`src/rtl/mem_arbiter.sv`:
```
// mem_arbiter: two-port (CPU / DMA) arbiter in front of a single memory with a
// fixed access latency of MEM_LAT cycles. Each transaction runs
// IDLE -> ACCESS (MEM_LAT cycles) -> ACK (one cycle) -> IDLE.
// Optional feature: define MEM_ARB_ROUND_ROBIN_EN to alternate simultaneous
// grants between the ports; otherwise the CPU has fixed priority.
module mem_arbiter #(
  parameter int unsigned AW      = 32,
  parameter int unsigned DW      = 32,
  parameter int unsigned MEM_LAT = 2
) (
  input  logic          clk,
  input  logic          rst,
  input  logic          cpu_req,
  input  logic          cpu_we,
  input  logic [AW-1:0] cpu_addr,
  input  logic [DW-1:0] cpu_wdata,
  output logic [DW-1:0] cpu_rdata,
  output logic          cpu_ack,
  input  logic          dma_req,
  input  logic          dma_we,
  input  logic [AW-1:0] dma_addr,
  input  logic [DW-1:0] dma_wdata,
  output logic [DW-1:0] dma_rdata,
  output logic          dma_ack,
  output logic          mem_read,
  output logic          mem_write,
  output logic [AW-1:0] mem_addr,
  output logic [DW-1:0] mem_wdata,
  input  logic [DW-1:0] mem_rdata
);

  typedef enum logic [1:0] {
    IDLE,
    ACCESS,
    ACK
  } state_t;

  localparam logic [3:0] CNT_LOAD = 4'(MEM_LAT - 1);

  state_t     state;
  state_t     state_nxt;
  logic [3:0] cnt;
  logic       we_r;
  logic       owner_dma;
  logic       any_req;
  logic       win_dma;

  assign any_req = cpu_req | dma_req;

`ifdef MEM_ARB_ROUND_ROBIN_EN
  logic last_dma;

  // On a tie, grant the port that did not win last time.
  assign win_dma = dma_req & (~cpu_req | ~last_dma);

  // Last-grant pointer; reset to DMA so the CPU wins the first tie.
  always_ff @(posedge clk) begin
    if (rst) begin
      last_dma <= 1'b1;
    end else if (state == IDLE && any_req) begin
      last_dma <= win_dma;
    end
  end
`else
  // Fixed priority: the DMA only wins when the CPU is not requesting.
  assign win_dma = dma_req & ~cpu_req;
`endif

  // State register.
  always_ff @(posedge clk) begin
    if (rst) begin
      state <= IDLE;
    end else begin
      state <= state_nxt;
    end
  end

  // Next-state and strobe/ack decode.
  always_comb begin
    state_nxt = state;
    mem_read  = 1'b0;
    mem_write = 1'b0;
    cpu_ack   = 1'b0;
    dma_ack   = 1'b0;
    case (state)
      IDLE: begin
        if (any_req) begin
          state_nxt = ACCESS;
        end
      end
      ACCESS: begin
        mem_read  = ~we_r;
        mem_write = we_r;
        if (cnt == 4'd0) begin
          state_nxt = ACK;
        end
      end
      ACK: begin
        cpu_ack   = ~owner_dma;
        dma_ack   = owner_dma;
        state_nxt = IDLE;
      end
      default: begin
        state_nxt = IDLE;
      end
    endcase
  end

  // Request capture, latency counter and read-data capture.
  always_ff @(posedge clk) begin
    if (rst) begin
      cnt       <= 4'd0;
      we_r      <= 1'b0;
      owner_dma <= 1'b0;
      mem_addr  <= '0;
      mem_wdata <= '0;
      cpu_rdata <= '0;
      dma_rdata <= '0;
    end else begin
      case (state)
        IDLE: begin
          if (any_req) begin
            owner_dma <= win_dma;
            we_r      <= win_dma ? dma_we    : cpu_we;
            mem_addr  <= win_dma ? dma_addr  : cpu_addr;
            mem_wdata <= win_dma ? dma_wdata : cpu_wdata;
            cnt       <= CNT_LOAD;
          end
        end
        ACCESS: begin
          if (cnt == 4'd0) begin
            if (!we_r) begin
              if (owner_dma) begin
                dma_rdata <= mem_rdata;
              end else begin
                cpu_rdata <= mem_rdata;
              end
            end
          end else begin
            cnt <= cnt - 4'd1;
          end
        end
        default: begin
        end
      endcase
    end
  end

endmodule

```
`config.mk`:
```
export PLATFORM = asap7
export DESIGN_NAME = mem_arbiter
export DESIGN_NICKNAME = d
export VERILOG_FILES = /design/src/rtl/mem_arbiter.sv
export SDC_FILE = /design/constraint.sdc
export NUM_CORES = 1
export LEC_CHECK = 0
export ABC_AREA = 1
export BUFFER_PORTS_ARGS = -buffer_cell BUFx2_ASAP7_75t_R
export CAP_MARGIN = 20
export CORE_ASPECT_RATIO = 0.8
export CORE_MARGIN = 1.2
export CORE_UTILIZATION = 40
export CORNER = BC
export CTS_CLUSTER_DIAMETER = 20
export DETAILED_ROUTE_END_ITERATION = 7
export GPL_TIMING_DRIVEN = 0
export PLACE_DENSITY = 0.68
export SLEW_MARGIN = 20
export SYNTH_ARGS = -nofsm -noshare
export SYNTH_HDL_FRONTEND = slang
export SYNTH_SLANG_ARGS = --single-unit
export TNS_END_PERCENT = 100
```
`constraint.sdc`:
```
# times in ps, capacitances in fF
create_clock -name clk -period 150 [get_ports clk]
set_input_delay 30 -clock clk [delete_from_list [all_inputs] [get_ports clk]]
set_output_delay 30 -clock clk [all_outputs]
set_load 1 [all_outputs]
```
==> flow_metrics.env, run 1 <==
export IMPL_cts_tree="built"
export IMPL_io_buffers=296
export IMPL_netlist_instances=841
export IMPL_arrival_ps=159
export IMPL_finalSetupViolCount=268
export IMPL_fin_area_sq_um=169
export IMPL_final_common_cell="BUFx2"
export IMPL_status="complete, but fails checks"
export IMPL_required_ps=120
export IMPL_drtPass1Iterations=6
export IMPL_wl_um=3270
export IMPL_routedWlPerCell_um=2.01
export IMPL_drt_iter0_drc=149
export IMPL_chipWidth_um=21.0
export IMPL_synth_nets=1007
export IMPL_fp_coreArea_sq_um=270
export IMPL_p_leak_nw=104
export IMPL_route_m3_wl_um=1570
export IMPL_period_needed_ps=189
export IMPL_fin_setup_tns_ps=-4379
export IMPL_failed_checks="setup timing"
export IMPL_fp_dieH_um=17.3
export IMPL_n_antenna_cell=0
export IMPL_avgSynthCellArea_sq_um=0.131
export IMPL_fmax_mhz=5280
export IMPL_start_util_pct=40.9
export IMPL_root_buffer="BUFx4"
export IMPL_design_die_area_sq_um=362
export IMPL_slew_headroom_pct=83.1
export IMPL_vdd_ir_drop_max_mv=11.1
export IMPL_routed_wl_m4_um=272
export IMPL_drive_above_1_share_pct=53.0
export IMPL_gp_congestion=0.568
export IMPL_final_cell_mix="BUFx2, AOI21x1, DFFHQNx1, INVx1"
export IMPL_clk_pin_slew_worst_paths_ps=11
export IMPL_total_power_w=0.00504
export IMPL_grt_pass1_vias=9427
export IMPL_clockBufferDepth=2
export IMPL_worstMarginPinSlew_ps=54.1
export IMPL_criticalPathCategory="reg2out"
export IMPL_viasPerCell=6.29
export IMPL_max_cap_viol_count=0
export IMPL_cts_max_level=4
export IMPL_vias=10200
export IMPL_synth_seq_area_share_pct=35.9
export IMPL_endpoint_kind="output port"
export IMPL_synthTopCellsByArea="DFFHQNx1, AOI21x1, NAND3x1"
export IMPL_ioPinCount=298
export IMPL_worst_slack_ps=-39.4
export IMPL_clk_latency_ps=61
export IMPL_grt_overflow=0
export IMPL_clock_sinks=136
export IMPL_synthToLayoutAreaGrowth_pct=52.9
export IMPL_r2r_slack_ps=-35
export IMPL_crit_path_max_fanout=3
export IMPL_finalCritPeriodShare_pct=126
export IMPL_synth_area_sq_um=111
export IMPL_dpl_cell_area_sq_um=136
export IMPL_grt_pass1_wl_um=4820
export IMPL_grt_start_max_net_pins=17
export IMPL_num_fill_cells=1337
export IMPL_synth_seq_cells=136
export IMPL_regArea_sq_um=39.7
export IMPL_rsz0062_at_grt="yes"
export IMPL_dp_hpwl_um=2320
export IMPL_drc=0
export IMPL_finClkSkew_ps=3.46
export IMPL_numCtsBuffers=17
export IMPL_ant_nets=0
export IMPL_synth_top_cell_area_share_pct=35.9
export IMPL_row_count=54
export IMPL_min_path_type="in2reg"
export IMPL_start_kind="flip-flop"
export IMPL_hold_viol_final=0
export IMPL_finalMaxSlewViolations=0
export IMPL_synth_cell_types=23
export IMPL_finalNetCount=1669
export IMPL_p_per_area_mw_per_mm2=29800
export IMPL_yosys_area_top_type="DFFHQNx1"
export IMPL_grt_total_usage_pct=10.4
export IMPL_yosysWarnings=1
export IMPL_multi_input_area_sq_um=56.5
export IMPL_wl_m2_um=1180
## critical path: stages, from the launching register on
cell and delay (ps):
DFFHQNx2 48, BUFx3 18, AND3x1 18, BUFx2 15
## final timing paths
path                             startpoint                         end  depth (start not counted)
setup reg to reg      state[1]$_SDFFE_PP0P_  cpu_rdata[23]$_SDFFE_PP0P_                          8
hold / removal                mem_rdata[23]  dma_rdata[23]$_SDFFE_PP0P_                          4
setup / recovery      state[0]$_SDFFE_PP0P_                     dma_ack                          3
hold reg to reg   dma_rdata[2]$_SDFFE_PP0P_   dma_rdata[2]$_SDFFE_PP0P_                          3
## registers in the layout, summed over array words and instances (netlist names)
name / count
mem_addr: 32
cpu_rdata: 32
owner_dma: 1
dma_rdata: 32
mem_wdata: 32
cnt: 4
state: 2
we_r: 1
## logic make-up after synthesis
| group | after synthesis | synth area share [%] |
|---|---|---|
| compound gates | 333 | 33.4 |
| buf+inv | 214 | 13.3 |
| flops | 136 | 35.9 |
| simple gates | 158 | 17.4 |
## layout make-up
cell class	count	share of cell area, %
plain buffers	72	5.41
well taps	108	1.86
flip-flops and latches	136	23.5
clock buffers	27	3.28
clock inverters	5	0.285
repair buffers	643	28.3
inverters	142	4.03
multi-input cells	491	33.4
## per-layer routing
layer,vias to the layer above,track usage (%),share of wire (%)
M7,-,0,0
M6,0,0,0
M5,2,5.17,7.4
M4,250,3.06,8.3
M3,602,20.0,48
M2,5307,22.8,36
M1,4048,-,-
## power by group
part / switching, W / total, W / leakage, nW / internal, W
Sequential: 0.0000728 / 0.00165 / 22.3 / 0.00158
Combinational: 0.000940 / 0.00173 / 75.9 / 0.000787
Clock: 0.000605 / 0.00166 / 5.67 / 0.00106
Total: 0.00162 / 0.00504 / 104 / 0.00342
## through the flow
stage | hold WS, ps | setup WS, ps | cells | util (%)
finish | 2.99 | -39.4 | 1624 | 62.6
global route | 0.227 | -46.7 | 1624 | 62.6
CTS | -18.5 | -42.1 | 1541 | 60.0
detailed placement | 43.4 | -26.6 | 1245 | 50.3
global placement | 43.1 | -26.8 | 1245 | 50.3
floorplan | 34.3 | -11.4 | 841 | -
## cell usage after synthesis (all sizes together)
library cell  instances
AND2                  3
AO21                 66
AOI21               199
OA21                  2
BUF                  72
OAI21                66
OR2                   1
NAND2                71
AND3                  3
INV                 142
NOR2                 10
DFFHQN              136
NAND3                70
## timing repair
| action | in CTS | in global routing |
|---|---|---|
| pin swaps | 1 | 9 |
| endpoints found under the setup margin | 266 | 268 |
| setup buffers | 6 | 6 |
| hold endpoints to repair | 129 | 37 |
| resized for setup | 49 | 52 |
| cloned | 0 | 4 |
| hold buffers | 258 | 73 |
Power figures use the tool's default switching activity.
==> run 2, diff against run 1 <==
- CORE_ASPECT_RATIO: 0.8 -> default
==> run 2 against run 1 <==
- largest cell class unchanged
- first-iteration DRC count up 15%
- wire length up 4.1%
- total power up 5.4%
- setup slack worse by 1.2 ps
- global-route usage about the same
- maximum frequency down 0.63%
- critical path depth unchanged
- the flow still finishes with violations (setup timing)
- flip-flop and latch count unchanged
- combinational power up 17%
- worst hold slack worse by 0.76 ps
==> flow_metrics.env, run 2 (synthesized netlist as in run 1, its figures left out) <==
export IMPL_worstMarginPinSlew_ps=58.3
export IMPL_status="complete, but fails checks"
export IMPL_crit_path_max_fanout=4
export IMPL_finalSetupViolCount=266
export IMPL_viasPerCell=6.16
export IMPL_finalMaxSlewViolations=0
export IMPL_io_buffers=296
export IMPL_min_to="dma_rdata[22]$_SDFFE_PP0P_"
export IMPL_numCtsBuffers=17
export IMPL_drive_above_1_share_pct=56.5
export IMPL_min_path_type="in2reg"
export IMPL_sw_frac_of_total_pct=32.4
export IMPL_sequentialPowerShare_pct=31.1
export IMPL_slew_headroom_pct=81.8
export IMPL_grt_start_max_net_pins=17
export IMPL_root_buffer="BUFx4"
export IMPL_finClkSkew_ps=3.63
export IMPL_reg2reg_depth=9
export IMPL_vdd_ir_drop_max_mv=11.8
export IMPL_n_antenna_cell=0
export IMPL_r2r_slack_ps=-40
export IMPL_grt_pass1_vias=9585
export IMPL_drc=0
export IMPL_dpl_cell_area_sq_um=136
export IMPL_ioPinCount=298
export IMPL_design_die_area_sq_um=362
export IMPL_dp_hpwl_um=2230
export IMPL_wl_um=3400
export IMPL_start_kind="flip-flop"
export IMPL_finalNetCount=1751
export IMPL_arrival_ps=161
export IMPL_routed_wl_m4_um=464
export IMPL_p_sw_w=0.00172
export IMPL_highest_layer="M5"
export IMPL_multi_input_area_sq_um=56.6
export IMPL_finalCritPeriodShare_pct=127
export IMPL_r2r_start="state[0]$_SDFFE_PP0P_"
export IMPL_fp_coreArea_sq_um=273
export IMPL_rsz0062_at_grt="yes"
export IMPL_grt_pass1_wl_um=4850
export IMPL_synthToLayoutAreaGrowth_pct=63.8
export IMPL_routedWlPerCell_um=1.98
export IMPL_start_util_pct=40.5
export IMPL_drt_iter0_drc=172
export IMPL_clk_pin_slew_worst_paths_ps=12
export IMPL_fmax_mhz=5250
export IMPL_final_common_cell="BUFx2"
export IMPL_regToRegEndpoint="mem_addr[20]$_SDFFE_PP0P_"
export IMPL_criticalPathCategory="reg2out"
export IMPL_period_needed_ps=191
export IMPL_required_ps=120
export IMPL_worst_hold_slack_ps=2.24
export IMPL_worst_hold_path_num_cells=4
export IMPL_clock_sinks=136
export IMPL_gp_congestion=0.539
export IMPL_p_comb_share_pct=38.0
export IMPL_worstHoldStart="mem_rdata[22]"
export IMPL_p_per_area_mw_per_mm2=29300
export IMPL_worst_slack_ps=-40.6
export IMPL_failed_checks="setup timing"
export IMPL_endpoint_kind="output port"
export IMPL_p_leak_nw=117
export IMPL_ant_nets=0
export IMPL_fin_area_sq_um=181
export IMPL_drtPass1Iterations=4
export IMPL_wl_m2_um=1170
export IMPL_chipWidth_um=19.0
export IMPL_route_m3_wl_um=1620
export IMPL_hold_viol_final=0
export IMPL_pwr_share_clk_pct=30.9
export IMPL_regArea_sq_um=39.7
export IMPL_row_count=61
export IMPL_p_int_w=0.00360
export IMPL_max_cap_viol_count=0
export IMPL_vias=10600
export IMPL_final_cell_mix="BUFx2, BUFx3, AOI21x1, DFFHQNx1, INVx1"
export IMPL_clockBufferDepth=2
export IMPL_cts_max_level=4
export IMPL_grt_total_usage_pct=10.4
export IMPL_fp_dieH_um=19.0
export IMPL_grt_overflow=0
export IMPL_cts_tree="built"
export IMPL_num_fill_cells=1220
export IMPL_clk_latency_ps=62
run 2: cell types whose count changed in the layout (fill, tap and decap cells not counted):
cell	delta
BUFx12	-1
BUFx12f	+9
BUFx2	-107
BUFx3	+165
BUFx6f	+12
CKINVDCx5p33	+2
INVx1	-17
INVx2	+17
INVx6	+1
NAND3x1	-1
NAND3x2	+1
run 2: power groups by stage:
stage          Sequential [W]  Clock (W)  Combinational [W]
2_1_floorplan         0.00168          0            0.00110
3_3_place_gp          0.00169          0            0.00148
3_5_place_dp          0.00169          0            0.00148
4_1_cts               0.00165    0.00165            0.00166
5_1_grt               0.00166    0.00169            0.00210
6_report              0.00165    0.00164            0.00202
run 2: how the worst max path moves through the flow:
stage,start,cells after the start,slack (ps),end
6_report,state[0]$_SDFFE_PP0P_,3,-41,dma_ack
5_1_grt,state[1]$_SDFFE_PP0P_,5,-49,mem_write
4_1_cts,state[1]$_SDFFE_PP0P_,5,-43,mem_write
3_5_place_dp,state[1]$_SDFFE_PP0P_,6,-27,dma_rdata[15]$_SDFFE_PP0P_
3_3_place_gp,state[1]$_SDFFE_PP0P_,6,-26,cpu_rdata[27]$_SDFFE_PP0P_
2_1_floorplan,state[1]$_SDFFE_PP0P_,7,-11,cnt[3]$_SDFFE_PP0P_
run 2: metrics by stage:
step                      setup TNS [ps]  total power (W)  cells  util, %  setup slack [ps]
after floorplan                    -1312          0.00278    841        -             -11.4
after global placement             -3013          0.00317   1259     49.9             -26.3
after detailed placement           -3118          0.00317   1259     49.9             -27.4
after CTS                          -4396          0.00496   1557     59.6             -43.0
after global routing               -6220          0.00545   1719     66.4             -49.2
final                              -4642          0.00531   1719     66.4             -40.6
run 2: worst max-delay path, stage by stage, from the launching register on:
cell and delay [ps]:
DFFHQNx2 50, BUFx3 17, AND3x1 18, BUFx3 13
run 2: cell type report:
type                       instances  share of cell area [%]
clock inverter                     8                   0.684
sequential                       136                    21.9
buffer                            72                    5.42
timing repair buffer             725                    32.1
clock buffer                      23                    2.79
tap                              122                    1.96
inverter                         142                    3.90
multi-input combinational        491                    31.2
run 2: what timing repair did:
item	CTS	global route
hold buffers	260	58
cloned	0	10
gates resized for setup	49	205
pin swaps	1	29
setup buffers	7	94
setup endpoints to repair	266	268
endpoints found under the hold margin	129	32
run 2: metal layers:
metal,up-vias,track usage (%)
M1,4210,-
M2,5516,22.3
M3,712,19.3
M4,149,5.97
M5,0,3.81
M6,0,0
M7,-,0
==> run 3, diff against run 2 <==
- CORE_ASPECT_RATIO: default -> 1.25
==> run 3 against run 2 <==
- the run still ends with setup timing unresolved
- non-clock buffer count rose by 33
- total power fell by 6.4%
- final cell count rose by 2.8%
- clock skew rose by 0.43 ps
- worst hold slack improved by 1.5 ps
- critical path depth rose by 2
- via count rose by 0.74%
- sequential power barely moved
- combinational power fell by 4%
- die area rose by 0.14%
- setup slack got worse by 1.6 ps
- first-iteration DRC count fell by 47%
- largest cell class unchanged
==> flow_metrics.env, run 3 (synthesized netlist as in run 1, its figures left out) <==
export IMPL_synthToLayoutAreaGrowth_pct=64.1
export IMPL_rsz0062_at_grt="yes"
export IMPL_fp_dieH_um=21.0
export IMPL_slowest_delay_ps=48
export IMPL_grt_pass1_wl_um=5210
export IMPL_grt_overflow=0
export IMPL_clk_pin_slew_worst_paths_ps=14
export IMPL_endpoint_kind="output port"
export IMPL_critPathTopFamily="flip-flops"
export IMPL_numCtsBuffers=17
export IMPL_grt_start_max_net_pins=17
export IMPL_ant_nets=0
export IMPL_clockBufferDepth=2
export IMPL_routedWlPerCell_um=1.98
export IMPL_fin_cells=1767
export IMPL_final_common_cell="BUFx2"
export IMPL_place_worst_setup_slack_ps=-27.6
export IMPL_grtUsagem3_pct=23.6
export IMPL_wl_um=3500
export IMPL_p_per_area_mw_per_mm2=27400
export IMPL_arrival_ps=162
export IMPL_hold_viol_final=0
export IMPL_min_path_type="in2reg"
export IMPL_critical_path_buf_inv_count=3
export IMPL_row_count=68
export IMPL_final_cell_mix="BUFx2, BUFx3, AOI21x1, DFFHQNx1, INVx1"
export IMPL_worst_hold_slack_ps=3.75
export IMPL_worst_slack_ps=-42.2
export IMPL_worstMarginPinSlew_ps=51.1
export IMPL_fmax_mhz=5200
export IMPL_viasPerCell=6.04
export IMPL_clk_latency_ps=62
export IMPL_finalCritPeriodShare_pct=128
export IMPL_vdd_ir_drop_max_mv=8.47
export IMPL_required_ps=120
export IMPL_drc=0
export IMPL_drive_above_1_share_pct=55.9
export IMPL_fp_coreArea_sq_um=272
export IMPL_gp_congestion=0.552
export IMPL_p_leak_nw=118
export IMPL_period_needed_ps=192
export IMPL_cts_tree="built"
export IMPL_finalSetupViolCount=261
export IMPL_design_die_area_sq_um=363
export IMPL_start_util_pct=40.7
export IMPL_m4_usage_pct=6.03
export IMPL_crit_path_max_fanout=3
export IMPL_crit_path_top_delay_cell="DFFHQNx2"
export IMPL_ioPinCount=298
export IMPL_placed_cells=1273
export IMPL_clock_sinks=136
export IMPL_grt_pass1_vias=10200
export IMPL_cts_max_level=4
export IMPL_top_usage_layer="M3"
export IMPL_finalNetCount=1784
export IMPL_io_buffers=296
export IMPL_n_antenna_cell=0
export IMPL_drtPass1Iterations=4
export IMPL_use_m2_pct=22.2
export IMPL_max_cap_viol_count=0
export IMPL_finalMaxSlewViolations=0
export IMPL_start_kind="flip-flop"
export IMPL_root_buffer="BUFx4"
export IMPL_chipWidth_um=17.3
export IMPL_dp_hpwl_um=2300
export IMPL_finClkSkew_ps=4.06
export IMPL_crit_chain="BUFx6f > NOR2x2 > INVx3 > NOR2x1 > BUFx3"
export IMPL_status="complete, but fails checks"
export IMPL_criticalPathCategory="reg2out"
export IMPL_vias=10700
export IMPL_drt_iter0_drc=92
export IMPL_failed_checks="setup timing"
export IMPL_grt_total_usage_pct=11.2
export IMPL_slew_headroom_pct=84.0
==> run 3: worst paths after layout <==
| check | startpoint | end | slack [ps] | depth (start not counted) |
|---|---|---|---|---|
| worst max-delay path | state[0]$_SDFFE_PP0P_ | mem_write | -42 | 5 |
| worst max register to register | state[0]$_SDFFE_PP0P_ | dma_rdata[6]$_SDFFE_PP0P_ | -31 | 8 |
| worst min register to register | dma_rdata[0]$_SDFFE_PP0P_ | dma_rdata[0]$_SDFFE_PP0P_ | 45 | 3 |
| worst min-delay path | cpu_wdata[7] | mem_wdata[7]$_SDFFE_PP0P_ | 4 | 5 |
==> run 3: layout make-up <==
class | count | area (sq um)
Fill cell | 1186 | 90.2
Timing Repair Buffer | 758 | 59.9
Multi-Input combinational cell | 491 | 56.7
Sequential cell | 136 | 39.7
Buffer | 72 | 9.64
Inverter | 142 | 6.69
Clock buffer | 23 | 4.10
Tap cell | 136 | 3.97
Clock inverter | 9 | 0.787
==> run 3: per-stage QoR <==
step / total power [W] / setup TNS [ps] / util [%] / instance area (sq um)
floorplan: 0.00278 / -1312 / - / 111
global placement: 0.00316 / -3068 / 50.3 / 137
detailed placement: 0.00317 / -3096 / 50.3 / 137
CTS: 0.00489 / -3824 / 64.0 / 174
global route: 0.00511 / -5591 / 66.8 / 181
finish: 0.00497 / -3955 / 66.8 / 181
==> run 3: per-layer routing <==
| layer | wire length (um) | vias to the layer above |
|---|---|---|
| M3 | 1760 | 750 |
| M2 | 1150 | 5507 |
| M5 | 113 | 2 |
| M4 | 466 | 129 |
| M7 | 0 | - |
| M1 | - | 4277 |
| M6 | 0 | 0 |
==> run 3: report_power, final <==
part,total [W],internal [W],switching [W]
combinational,0.00194,0.000956,0.000982
clock,0.00138,0.000776,0.000606
sequential,0.00165,0.00158,0.0000739
total,0.00497,0.00331,0.00166
==> run 3: worst register-to-register path: cells and delay by family, from the launching register on <==
kind / cells / stage delay [ps]
flops: 1 / 47
compound gates: 2 / 20
simple gates: 2 / 33
buf+inv: 4 / 69
==> run 3: timing repair <==
action / in CTS / in global routing
cloned: 11 / 0
hold buffers: 280 / 51
gates resized for setup: 223 / 8
setup buffers: 76 / 45
pin swaps: 4 / 60
endpoints found under the setup margin: 266 / 268
hold endpoints to repair: 129 / 34
